File: src/rtl/ps2_scan_pkg.sv
// ps2_scan_pkg: shared constants and types for the PS/2 Set-2 scancode
// decoders. Holds the prefix bytes, the digit make codes for the number row
// and the numpad, the decoder FSM state type and the Pause sequence length.
package ps2_scan_pkg;

  // Prefix bytes
  localparam logic [7:0] SC_BRK   = 8'hF0;
  localparam logic [7:0] SC_EXT   = 8'hE0;
  localparam logic [7:0] SC_PAUSE = 8'hE1;

  // Player 0: number row make codes
  localparam logic [7:0] SC_P0_0 = 8'h45;
  localparam logic [7:0] SC_P0_1 = 8'h16;
  localparam logic [7:0] SC_P0_2 = 8'h1E;
  localparam logic [7:0] SC_P0_3 = 8'h26;
  localparam logic [7:0] SC_P0_4 = 8'h25;
  localparam logic [7:0] SC_P0_5 = 8'h2E;
  localparam logic [7:0] SC_P0_6 = 8'h36;
  localparam logic [7:0] SC_P0_7 = 8'h3D;
  localparam logic [7:0] SC_P0_8 = 8'h3E;
  localparam logic [7:0] SC_P0_9 = 8'h46;

  // Player 1: numpad make codes
  localparam logic [7:0] SC_P1_0 = 8'h70;
  localparam logic [7:0] SC_P1_1 = 8'h69;
  localparam logic [7:0] SC_P1_2 = 8'h72;
  localparam logic [7:0] SC_P1_3 = 8'h7A;
  localparam logic [7:0] SC_P1_4 = 8'h6B;
  localparam logic [7:0] SC_P1_5 = 8'h73;
  localparam logic [7:0] SC_P1_6 = 8'h74;
  localparam logic [7:0] SC_P1_7 = 8'h6C;
  localparam logic [7:0] SC_P1_8 = 8'h75;
  localparam logic [7:0] SC_P1_9 = 8'h7D;

  // Bytes that follow E1 in the Pause make sequence (E1 14 77 E1 F0 14 F0 77)
  localparam logic [2:0] PAUSE_LEN = 3'd7;

  typedef enum logic [2:0] {
    ST_IDLE,
    ST_BRK,
    ST_EXT,
    ST_EXT_BRK,
    ST_PAUSE
  } ps2_state_e;

endpackage

File: src/rtl/ps2_digit_lut.sv
// ps2_digit_lut: combinational scancode to digit lookup.
// Ports:
//   key      in  8  raw Set-2 scancode byte
//   is_digit out 1  byte is one of the twenty digit make codes
//   player   out 1  0 = number row, 1 = numpad (0 when not a digit)
//   num      out 4  digit value 0-9 (0 when not a digit)
module ps2_digit_lut
  import ps2_scan_pkg::*;
(
  input  logic [7:0] key,
  output logic       is_digit,
  output logic       player,
  output logic [3:0] num
);

  always_comb begin
    is_digit = 1'b1;
    player   = 1'b0;
    num      = 4'd0;
    case (key)
      SC_P0_0: num = 4'd0;
      SC_P0_1: num = 4'd1;
      SC_P0_2: num = 4'd2;
      SC_P0_3: num = 4'd3;
      SC_P0_4: num = 4'd4;
      SC_P0_5: num = 4'd5;
      SC_P0_6: num = 4'd6;
      SC_P0_7: num = 4'd7;
      SC_P0_8: num = 4'd8;
      SC_P0_9: num = 4'd9;
      SC_P1_0: begin player = 1'b1; num = 4'd0; end
      SC_P1_1: begin player = 1'b1; num = 4'd1; end
      SC_P1_2: begin player = 1'b1; num = 4'd2; end
      SC_P1_3: begin player = 1'b1; num = 4'd3; end
      SC_P1_4: begin player = 1'b1; num = 4'd4; end
      SC_P1_5: begin player = 1'b1; num = 4'd5; end
      SC_P1_6: begin player = 1'b1; num = 4'd6; end
      SC_P1_7: begin player = 1'b1; num = 4'd7; end
      SC_P1_8: begin player = 1'b1; num = 4'd8; end
      SC_P1_9: begin player = 1'b1; num = 4'd9; end
      default: is_digit = 1'b0;
    endcase
  end

endmodule

File: src/rtl/ps2_key_decoder.sv
// ps2_key_decoder: turns the raw PS/2 Set-2 byte stream into clean digit
// press events. Tracks F0/E0/E1 prefixes, drops extended keys and releases,
// optionally filters typematic repeat, and abandons stale prefixes.
// Ports:
//   clk         in  1   system clock
//   reset_n     in  1   synchronous active-low reset
//   key         in  8   scancode byte
//   key_valid   in  1   one-cycle strobe per byte
//   num         out 4   last pressed digit (held between events)
//   player      out 1   0 = number row, 1 = numpad (held between events)
//   input_valid out 1   one-cycle press pulse, one cycle after the make byte
//   held        out 20  held digits: [9:0] player 0, [19:10] player 1
//   seq_error   out 1   one-cycle pulse when a prefix sequence times out
module ps2_key_decoder
  import ps2_scan_pkg::*;
#(
  parameter int TIMEOUT_CYCLES  = 2000000,
  parameter int SUPPRESS_REPEAT = 1
) (
  input  logic        clk,
  input  logic        reset_n,
  input  logic [7:0]  key,
  input  logic        key_valid,
  output logic [3:0]  num,
  output logic        player,
  output logic        input_valid,
  output logic [19:0] held,
  output logic        seq_error
);

  localparam int TMO_W = (TIMEOUT_CYCLES > 1) ? $clog2(TIMEOUT_CYCLES) : 1;
  localparam logic [TMO_W-1:0] TMO_LAST = TMO_W'(TIMEOUT_CYCLES - 1);

  ps2_state_e        state_reg, state_next;
  logic [TMO_W-1:0]  tmo_cnt_reg, tmo_cnt_next;
  logic [2:0]        pause_cnt_reg, pause_cnt_next;
  logic [19:0]       held_reg, held_next;
  logic [3:0]        num_reg, num_next;
  logic              player_reg, player_next;
  logic              fire_reg, fire_next;
  logic              seq_err_reg, seq_err_next;

  logic              lut_is_digit;
  logic              lut_player;
  logic [3:0]        lut_num;
  logic [4:0]        lut_idx;
  logic [19:0]       digit_mask;

  ps2_digit_lut u_lut (
    .key      (key),
    .is_digit (lut_is_digit),
    .player   (lut_player),
    .num      (lut_num)
  );

  // Position of the current byte in the held mask; the mask is all-zero
  // for non-digit bytes so it can be OR-ed / AND-ed in unconditionally.
  assign lut_idx = lut_player ? (5'd10 + {1'b0, lut_num}) : {1'b0, lut_num};

  genvar gi;
  generate
    for (gi = 0; gi < 20; gi++) begin : g_mask
      assign digit_mask[gi] = lut_is_digit && (lut_idx == 5'(gi));
    end
  endgenerate

  always_ff @(posedge clk) begin
    if (!reset_n) begin
      state_reg     <= ST_IDLE;
      tmo_cnt_reg   <= '0;
      pause_cnt_reg <= '0;
      held_reg      <= '0;
      num_reg       <= '0;
      player_reg    <= 1'b0;
      fire_reg      <= 1'b0;
      seq_err_reg   <= 1'b0;
    end else begin
      state_reg     <= state_next;
      tmo_cnt_reg   <= tmo_cnt_next;
      pause_cnt_reg <= pause_cnt_next;
      held_reg      <= held_next;
      num_reg       <= num_next;
      player_reg    <= player_next;
      fire_reg      <= fire_next;
      seq_err_reg   <= seq_err_next;
    end
  end

  always_comb begin
    state_next     = state_reg;
    tmo_cnt_next   = '0;
    pause_cnt_next = pause_cnt_reg;
    held_next      = held_reg;
    num_next       = num_reg;
    player_next    = player_reg;
    fire_next      = 1'b0;
    seq_err_next   = 1'b0;

    if (key_valid) begin
      // A byte always beats a coincident timeout expiry.
      case (state_reg)
        ST_IDLE: begin
          if (key == SC_BRK) begin
            state_next = ST_BRK;
          end else if (key == SC_EXT) begin
            state_next = ST_EXT;
          end else if (key == SC_PAUSE) begin
            state_next     = ST_PAUSE;
            pause_cnt_next = PAUSE_LEN;
          end else if (lut_is_digit) begin
            if (!((SUPPRESS_REPEAT != 0) && ((held_reg & digit_mask) != '0))) begin
              held_next   = held_reg | digit_mask;
              fire_next   = 1'b1;
              num_next    = lut_num;
              player_next = lut_player;
            end
          end
        end
        ST_BRK: begin
          held_next  = held_reg & ~digit_mask;
          state_next = ST_IDLE;
        end
        ST_EXT: begin
          state_next = (key == SC_BRK) ? ST_EXT_BRK : ST_IDLE;
        end
        ST_EXT_BRK: begin
          state_next = ST_IDLE;
        end
        ST_PAUSE: begin
          pause_cnt_next = pause_cnt_reg - 3'd1;
          // <= 1 also recovers from a zero count instead of wrapping.
          if (pause_cnt_reg <= 3'd1) begin
            pause_cnt_next = '0;
            state_next     = ST_IDLE;
          end
        end
        default: state_next = ST_IDLE;
      endcase
    end else if (state_reg != ST_IDLE) begin
      if (tmo_cnt_reg >= TMO_LAST) begin
        state_next   = ST_IDLE;
        seq_err_next = 1'b1;
      end else begin
        tmo_cnt_next = tmo_cnt_reg + 1'b1;
      end
    end
  end

  assign num         = num_reg;
  assign player      = player_reg;
  assign input_valid = fire_reg;
  assign held        = held_reg;
  assign seq_error   = seq_err_reg;

endmodule

File: config.mk
export PLATFORM = ihp-sg13g2
export DESIGN_NAME = ps2_key_decoder
export DESIGN_NICKNAME = d
export VERILOG_FILES = /design/src/rtl/ps2_scan_pkg.sv /design/src/rtl/ps2_digit_lut.sv /design/src/rtl/ps2_key_decoder.sv
export SDC_FILE = /design/constraint.sdc
export NUM_CORES = 1
export LEC_CHECK = 0
export BUFFER_PORTS_ARGS = -buffer_cell sg13g2_buf_2
export CAP_MARGIN = 20
export CORE_ASPECT_RATIO = 0.8
export CORE_MARGIN = 20
export CORE_UTILIZATION = 25
export DETAILED_ROUTE_END_ITERATION = 16
export SETUP_SLACK_MARGIN = 0.02
export SLEW_MARGIN = 25
export SYNTH_ARGS = -nofsm -noshare
export SYNTH_HDL_FRONTEND = slang
export SYNTH_SLANG_ARGS = --single-unit
File: constraint.sdc
create_clock -name clk -period 2.2 [get_ports clk]
set_input_delay 0.44 -clock clk [delete_from_list [all_inputs] [get_ports clk]]
set_output_delay 0.44 -clock clk [all_outputs]
set_load 0.02 [all_outputs]
==> results of run 1 <==
==> layout by cell type, fill, tap and decap left out, drive strengths merged, types with 2 or more instances in the layout <==
| cell | instances |
|---|---|
| nor4 | 26 |
| and3 | 2 |
| nand3 | 30 |
| a21oi | 18 |
| nand3b | 5 |
| nor2 | 42 |
| nand2b | 14 |
| nand4 | 12 |
| a22oi | 8 |
| or2 | 11 |
| a21o | 6 |
| nor2b | 6 |
| and4 | 4 |
| mux2 | 9 |
| nand2 | 46 |
| tiehi | 54 |
| o21ai | 38 |
| xnor2 | 9 |
| nor3 | 13 |
| xor2 | 12 |
| and2 | 14 |
| buf | 96 |
| dfrbpq | 54 |
| inv | 17 |
==> area by class of cell <==
| class | count | area, µm² |
|---|---|---|
| multi-input combinational | 327 | 3280 |
| inverter | 15 | 81.6 |
| timing repair buffer | 87 | 728 |
| sequential | 54 | 2650 |
| tie | 54 | 392 |
| clock inverter | 2 | 10.9 |
| clock buffer | 9 | 212 |
| fill | 1740 | 17900 |
==> per-layer routing <==
layer	up-vias	global-route usage, %
Metal5	-	0
Metal4	6	0
Metal3	40	8.32
Metal2	1465	9.89
Metal1	1719	-
==> critical path: stages <==
cell	delay, ps
buf_2	90
buf_2	130
nand2b_2	140
buf_1	130
nor4_1	210
nor3_1	120
nand3_1	90
nor3_1	60
nand2b_1	210
buf_8	150
buf_4	100
o21ai_1	100
==> final timing paths <==
path | slack [ps] | depth (start not counted) | startpoint | end
worst min register to register | 300 | 2 | held[11] | held[11]
worst min-delay path | 300 | 2 | held[11] | held[11]
worst max-delay path | 280 | 12 | key[1] | held[8]
worst max register to register | 520 | 8 | state_reg[0] | held[8]
==> power breakdown <==
| group | internal (mW) | total [mW] | switching (mW) |
|---|---|---|---|
| Combinational | 0.0380 | 0.117 | 0.0793 |
| Sequential | 1.33 | 1.33 | 0.000429 |
| Clock | 0.304 | 0.549 | 0.244 |
| Total | 1.67 | 2.00 | 0.324 |
==> cell families (layout without fill, tap and decap cells) <==
logic type	Yosys count	count (layout)	share of synthesized area, %
compound gates	71	71	10.6
simple gates	226	226	32.4
flops	54	54	40.4
mux	9	9	2.50
xor+xnor	21	21	4.66
other cells	1	54	0.111
buf+inv	51	113	9.35
==> out/qor.yml, run 1 <==
status: "complete, no violations"
netlist_area_mm2: 0.00654
min_period_over_period_pct: 87.1
ir_worst_vdd_uv: 3590
placedInstanceArea_mm2: 0.00713
path_class: "input port to flop"
core_area_mm2: 0.0252
worstPathMaxFanout: 8
diodes: 0
yosys-top-cells-area: "dfrbpq_1 40%, o21ai_1 5.3%, buf_8 5.0%"
drv_slew: 0
fmaxAchievable_mhz: 522
drt-initial-drc-count: 110
period_needed_ps: 1920
timing.hold.ws_ps: 301
vias: 3230
die_h_um: 185
start_kind: "input port"
start_util_pct: 25.9
grt_antenna_before_repair: 0
dieWidth_um: 221
cts_resized: 0
cts_setup_buffers: 0
finalNonFillerCells: 548
wl_metal4_um: 213
taps: 0
setup_viol: 0
yosysUniqueCellTypes: 36
ctsHtreeMaxLevel: 3
nets: 559
final_layout_size_suffix_gt1_share_pct: 12.4
postRouteAntennaNets: 0
wirelength_um: 13200
rsz0062_at_grt: "false"
drv_fanout: 0
drc_errors: 0
dr.max_layer_used: "Metal5"
finalClockSkew_ps: 7.32
leakage_nw: 1140
clk_latency_ps: 180
crit_arrival_ps: 1960
wl_metal3_um: 6650
fin_total_pwr_mw: 2.00
cts_hold_buf: 0
synth-seq-area-share_pct: 40.4
grt_pass1_vias: 3446
hpwl_um: 10800
finalHoldViolCount: 0
yosysTopAreaCell: "dfrbpq_1"
ys.flop_type: "dfrbpq_1"
grt_max_degree: 9
dieArea_mm2: 0.0408
io_buffers: 37
cts_sinks: 54
largest_reg_flops: 21
synth.most_common_cell: "dfrbpq_1"
fin_area_mm2: 0.00735
setup_ws_ps: 284
finalSetupTns_ps: 0
post-route-util_pct: 29.1
grt_usage_pct: 4.52
num_rows: 37
drt-metal2-wl_um: 6210
cp_data_required_time_ps: 2250
cts_buffer_depth: 2
synthTopCellsByCount: "54 x dfrbpq_1, 45 x nand2_1, 38 x nor2_1, 38 x o21ai_1, 30 x nand3_1"
hold_class: "flop to flop"
tightest_slew_ps: 454
root_buffer: "buf_8"
path_clk_slew_ps: 40
p_per_area_mw_per_mm2: 272
dp_cells: 537
routed_via_density: 5.89
io_pins: 38
cts_tree: "done"
drt_pre_antenna_iters: 4
place_congestion: 0.503
worstSetupEndpointType: "flop"
slew_headroom_pct: 81.9
ys_warn_count: 1
syn_avg_cell_area_um2: 15.1
pre_cts_ws_ps: 133
syn_to_final_growth_pct: 12.3
grt_overflow: 0
grt_first_pass_wirelength_um: 21300
drv_cap: 0
syn_inst: 433
ys_seq_elements: 54
wl_per_cell_um: 24.0
cts-buffers-inserted: 9
synth_top_area_share_pct: 40.4
(Power assumes the default switching activity.)
==> run 2, diff against run 1 <==
Settings changed: CORE_UTILIZATION 25 to 55, CTS_CLUSTER_SIZE set to 7, GPL_ROUTABILITY_DRIVEN set to 1, PLACE_DENSITY set to 0.76.
==> run 2 against run 1 <==
Cell area decreased by 1.5%. Sequential power about the same. Clock skew about the same. Core utilization increased by 34 points. Clock-buffer cell count unchanged.
==> out/qor.yml, run 2 (synthesis results as in run 1) <==
path_clk_slew_ps: 50  # about the same
num_rows: 25  # -32%
netSwitchingFraction_pct: 16.4  # +0.15 points
period_needed_ps: 1970  # +50.6 ps
wirelength_um: 12700  # -3.7%
fmaxAchievable_mhz: 509  # -2.6%
path_buf_inv: 4  # -1
drv_cap: 0  # unchanged
cts_tree: "done"
core_area_mm2: 0.0115  # -55%
cp_slowest_cell: "nor4_1"
finalHoldViolCount: 0  # unchanged
tightest_slew_ps: 448  # -5.73 ps
grt_pass1_vias: 3311  # -3.9%
grt_overflow: 0  # unchanged
pre_cts_ws_ps: 80.4  # -52.1 ps
diodes: 0  # unchanged
clkPwrFrac_pct: 20.4  # -7.1 points
setup_viol: 0  # unchanged
vias: 3285  # +1.7%
grt_first_pass_wirelength_um: 20100  # -5.9%
rsz0062_at_grt: "false"
io_buffers: 37  # unchanged
slew_headroom_pct: 82.1  # +0.23 points
finalNonFillerCells: 543  # -0.91%
place_congestion: 0.501  # -0.32%
dr.max_layer_used: "Metal4"
dieArea_mm2: 0.0223  # -45%
cts_setup_buffers: 0  # unchanged
drv_fanout: 0  # unchanged
dieWidth_um: 162  # -27%
cts_resized: 0  # unchanged
hpwl_um: 10200  # -6.2%
grt_max_degree: 9  # unchanged
cts_buffer_depth: 2  # unchanged
status: "complete, no violations"
clk_latency_ps: 240  # +60 ps
nets: 554  # -0.89%
worstSetupEndpointType: "flop"
hold_class: "flop to flop"
taps: 0  # unchanged
cts_sinks: 54  # unchanged
seq_power_share_pct: 73.0  # +6.4 points
final_layout_size_suffix_gt1_share_pct: 13.1  # +0.67 points
drv_slew: 0  # unchanged
dp_cells: 532  # -0.93%
leakage_nw: 284  # -75%
finalSetupTns_ps: 0  # unchanged
wl_metal3_um: 6090  # -8.5%
p_int_mw: 1.51  # -9.4%
grt_usage_pct: 7.64  # +3.1 points
drt-initial-drc-count: 197  # +79%
start_util_pct: 57.0  # +31 points
ctsHtreeMaxLevel: 3  # unchanged
seq_area_mm2: 0.00265  # unchanged
cp_data_required_time_ps: 2300  # +50 ps
cpLargestDelayFamily: "simple AND/OR/NAND/NOR gates"
power.share.combinational_pct: 6.5  # +0.6 points
wl_metal4_um: 488  # +130%
finalClockSkew_ps: 7.21  # -0.109 ps
start_kind: "input port"
root_buffer: "buf_4"
ir_worst_vdd_uv: 3090  # -14%
routed_via_density: 6.05  # +2.6%
drt-metal2-wl_um: 6090  # -2.0%
multi_input_area_mm2: 0.00328  # unchanged
largest_reg_flops: 21  # unchanged
max_stage_delay_ps: 240  # +30 ps
min_period_over_period_pct: 89.4  # +2.3 points
drc_errors: 0  # unchanged
worstPathMaxFanout: 8  # unchanged
setup_ws_ps: 234  # -50.6 ps
crit_arrival_ps: 2070  # +110 ps
drt_pre_antenna_iters: 4  # unchanged
path_class: "input port to flop"
grt_antenna_before_repair: 0  # unchanged
final_cell_mix: "54 x dfrbpq_1, 54 x tiehi, 45 x nand2_1, 42 x buf_2"
cp_cell_sequence: "buf_2 > buf_1 > nand2b_1 > o21ai_1 > a22oi_1 > nand4_1 > nor4_1 > nand2b_1 > buf_2 > buf_4 > o21ai_1"
p_switching_mw: 0.296  # -8.4%
io_pins: 38  # unchanged
wl_per_cell_um: 23.3  # -2.8%
die_h_um: 138  # -26%
p_per_area_mw_per_mm2: 250  # -7.9%
syn_to_final_growth_pct: 10.7
postRouteAntennaNets: 0  # unchanged
cts_hold_buf: 0  # unchanged
cts-buffers-inserted: 9  # unchanged
fillers: 649  # -63%
-- run 2: changes by cell type in the layout (fill, tap and decap cells not counted) --
cell / before / now
buf_2: 40 / 42
buf_1: 45 / 37
buf_8: 10 / 1
buf_4: 1 / 11
-- run 2: worst paths after layout --
check	start	depth (start not counted)	endpoint	slack, ps
setup reg to reg	tmo_cnt_reg[0]	7	tmo_cnt_reg[20]	490
hold reg to reg	tmo_cnt_reg[20]	2	tmo_cnt_reg[20]	300
setup / recovery	key[0]	11	held[8]	230
hold / removal	tmo_cnt_reg[20]	2	tmo_cnt_reg[20]	300
-- run 2: metrics by stage --
stage,hold WS [ps],util [%],power [mW],area [µm²]
2_1_floorplan,274,-,1.44,6930
3_3_place_gp,287,61.9,1.45,7100
3_5_place_dp,289,61.9,1.46,7100
4_1_cts,304,63.1,1.82,7240
5_1_grt,312,63.1,1.86,7240
6_report,302,63.1,1.81,7240
-- run 2: tightest hold or removal path: cells and delay by family, from the launching register on --
family / cells / cell delay [ps]
DFF: 1 / 180
buffers and inverters: 1 / 50
AOI/OAI and AO/OA: 1 / 50
-- run 2: per-layer routing --
metal,up-vias,global-route usage (%)
Metal1,1707,-
Metal2,1473,17.5
Metal3,105,13.4
Metal4,0,0
Metal5,-,0
-- run 2: final cells by class --
| type | count | share of cell area, % |
|---|---|---|
| Sequential cell | 54 | 36.5 |
| Tie cell | 54 | 5.41 |
| Clock buffer | 9 | 1.80 |
| Inverter | 15 | 1.13 |
| Timing Repair Buffer | 82 | 9.70 |
| Clock inverter | 2 | 0.150 |
| Multi-Input combinational cell | 327 | 45.3 |
-- run 2: power by group through the flow --
stage / registers [mW] / logic, mW / clock network (mW)
floorplan: 1.34 / 0.0972 / 0
global placement: 1.34 / 0.111 / 0
detailed placement: 1.34 / 0.114 / 0
CTS: 1.32 / 0.114 / 0.379
global route: 1.32 / 0.128 / 0.407
finish: 1.32 / 0.118 / 0.370
==> run 3, diff against run 2 <==
Settings changed: CORE_ASPECT_RATIO 0.8 to 0.6, CORE_UTILIZATION 55 to 65, PLACE_DENSITY 0.76 to 0.88.
==> run 3 against run 2 <==
Total power shrank 0.29%. Cell count shrank 1.3%. Non-clock buffer count shrank 7. Register-to-register slack is essentially flat. Critical path depth is the same. Sequential cell count is the same. Global-route usage grew 1.2 points. Sequential share of layout area grew 0.44 points. Maximum frequency grew 1.3%. Core utilization grew 14 points. Cell area shrank 1.2%. Largest cell class unchanged. Largest power group unchanged.
==> out/qor.yml, run 3 (synthesis results as in run 1) <==
drv_slew: 0  # unchanged
grt_overflow: 0  # unchanged
post-route-util_pct: 77.1  # +14 points
grt_pass1_vias: 3366  # +1.7%
postRouteAntennaNets: 0  # unchanged
wl_per_cell_um: 23.9  # +2.6%
largest_reg_flops: 21  # unchanged
num_rows: 19  # -24%
grt_first_pass_wirelength_um: 20300  # +1.0%
drt-initial-drc-count: 234  # +19%
core_area_mm2: 0.00927  # -19%
nets: 547  # -1.3%
crit_arrival_ps: 2060  # about the same
cts_setup_buffers: 0  # unchanged
vias: 3323  # +1.2%
grt_usage_pct: 8.80  # +1.2 points
fin_area_mm2: 0.00715  # -1.2%
hpwl_um: 10500  # +3.0%
slew_headroom_pct: 86.4  # +4.2 points
wirelength_um: 12800  # +1.3%
taps: 0  # unchanged
finalClockSkew_ps: 9.43  # +2.22 ps
dieArea_mm2: 0.0200  # -10%
p_per_area_mw_per_mm2: 252  # +0.93%
status: "complete, no violations"
period_needed_ps: 1940  # -26.0 ps
die_h_um: 118  # -14%
diodes: 0  # unchanged
worstSetupEndpointType: "flop"
r2r_end: "tmo_cnt_reg[5]"
syn_to_final_growth_pct: 9.35
ir_worst_vdd_uv: 3440  # +11%
min_period_over_period_pct: 88.2  # -1.2 points
path_clk_slew_ps: 50  # about the same
r2r_slack_ps: 500  # about the same
finalHoldViolCount: 0  # unchanged
cp_data_required_time_ps: 2320  # +20 ps
r2r-start: "tmo_cnt_reg[0]"
grt_antenna_before_repair: 0  # unchanged
timing.hold.ws_ps: 299  # -3.26 ps
drc_errors: 0  # unchanged
drv_fanout: 0  # unchanged
rsz0062_at_grt: "false"
cts_resized: 0  # unchanged
clk_latency_ps: 240  # about the same
endpoint: "held[16]"
root_buffer: "buf_4"
ctsHtreeMaxLevel: 3  # unchanged
cts_sinks: 54  # unchanged
io_pins: 38  # unchanged
start_kind: "input port"
routed_via_density: 6.20  # +2.5%
grt_max_degree: 9  # unchanged
cts_tree: "done"
startpoint: "key[0]"
dieWidth_um: 170  # +4.7%
worstPathMaxFanout: 8  # unchanged
holdPathStages: 2  # unchanged
finalSetupTns_ps: 0  # unchanged
setup_viol: 0  # unchanged
io_buffers: 37  # unchanged
placedInstanceArea_mm2: 0.00701  # -1.2%
tightest_slew_ps: 342  # -106 ps
final_cell_mix: "54 x dfrbpq_1, 54 x tiehi, 45 x nand2_1, 39 x buf_2"
cts-buffers-inserted: 9  # unchanged
drt_pre_antenna_iters: 5  # +1
final_layout_size_suffix_gt1_share_pct: 12.1  # -0.95 points
r2r_cells: 8  # +1
leakage_nw: 168  # -41%
drv_cap: 0  # unchanged
hold_class: "flop to flop"
path_class: "input port to flop"
start_util_pct: 70.6  # +14 points
cts_hold_buf: 0  # unchanged
fillers: 401  # -38%
place_congestion: 0.513  # +2.2%
fmaxAchievable_mhz: 515  # +1.3%
cts_buffer_depth: 2  # unchanged
-- run 3: cell types whose count changed in the layout (fill, tap and decap cells not counted), sizes merged --
| cell | before | now |
|---|---|---|
| buf | 91 | 84 |
-- run 3: critical path: stages --
cell	delay, ps
buf_2	100
buf_1	150
or2_1	150
nor4_2	80
nor3_1	200
nand3b_1	180
nor3_1	160
nand2b_1	120
buf_1	160
buf_1	220
o21ai_1	100
-- run 3: layout make-up --
cell class	instances	area, µm²	share of cell area (%)
Timing Repair Buffer	75	615	8.60
Clock buffer	9	131	1.83
Multi-Input combinational cell	327	3280	45.8
Clock inverter	2	10.9	0.152
Tie cell	54	392	5.48
Sequential cell	54	2650	37.0
Inverter	15	81.6	1.14
-- run 3: per-stage QoR --
step	power [mW]	setup slack [ps]	instances
detailed placement	1.45	66.1	525
global placement	1.45	122	525
finish	1.81	260	536
CTS	1.81	320	536
floorplan	1.44	547	486
global route	1.85	184	536
-- run 3: how the worst min path moves through the flow --
stage                     from               to  slack, ps
2_1_floorplan  tmo_cnt_reg[20]  tmo_cnt_reg[20]        270
3_3_place_gp           held[6]          held[6]        290
3_5_place_dp           held[6]          held[6]        290
4_1_cts                held[6]          held[6]        300
5_1_grt                held[6]          held[6]        320
6_report               held[6]          held[6]        300
-- run 3: power breakdown --
| group | internal, mW | switching (mW) |
|---|---|---|
| clock | 0.154 | 0.214 |
| combinational | 0.0343 | 0.0807 |
| sequential | 1.32 | 0.000531 |
| total | 1.51 | 0.295 |
-- run 3: routing by layer --
| metal | wire [µm] | part of all wire, % | track usage (%) |
|---|---|---|---|
| Metal3 | 6450 | 50 | 16.1 |
| Metal5 | 35 | 0.27 | 0 |
| Metal2 | 5550 | 43 | 19.1 |
| Metal4 | 790 | 6.2 | 0.276 |
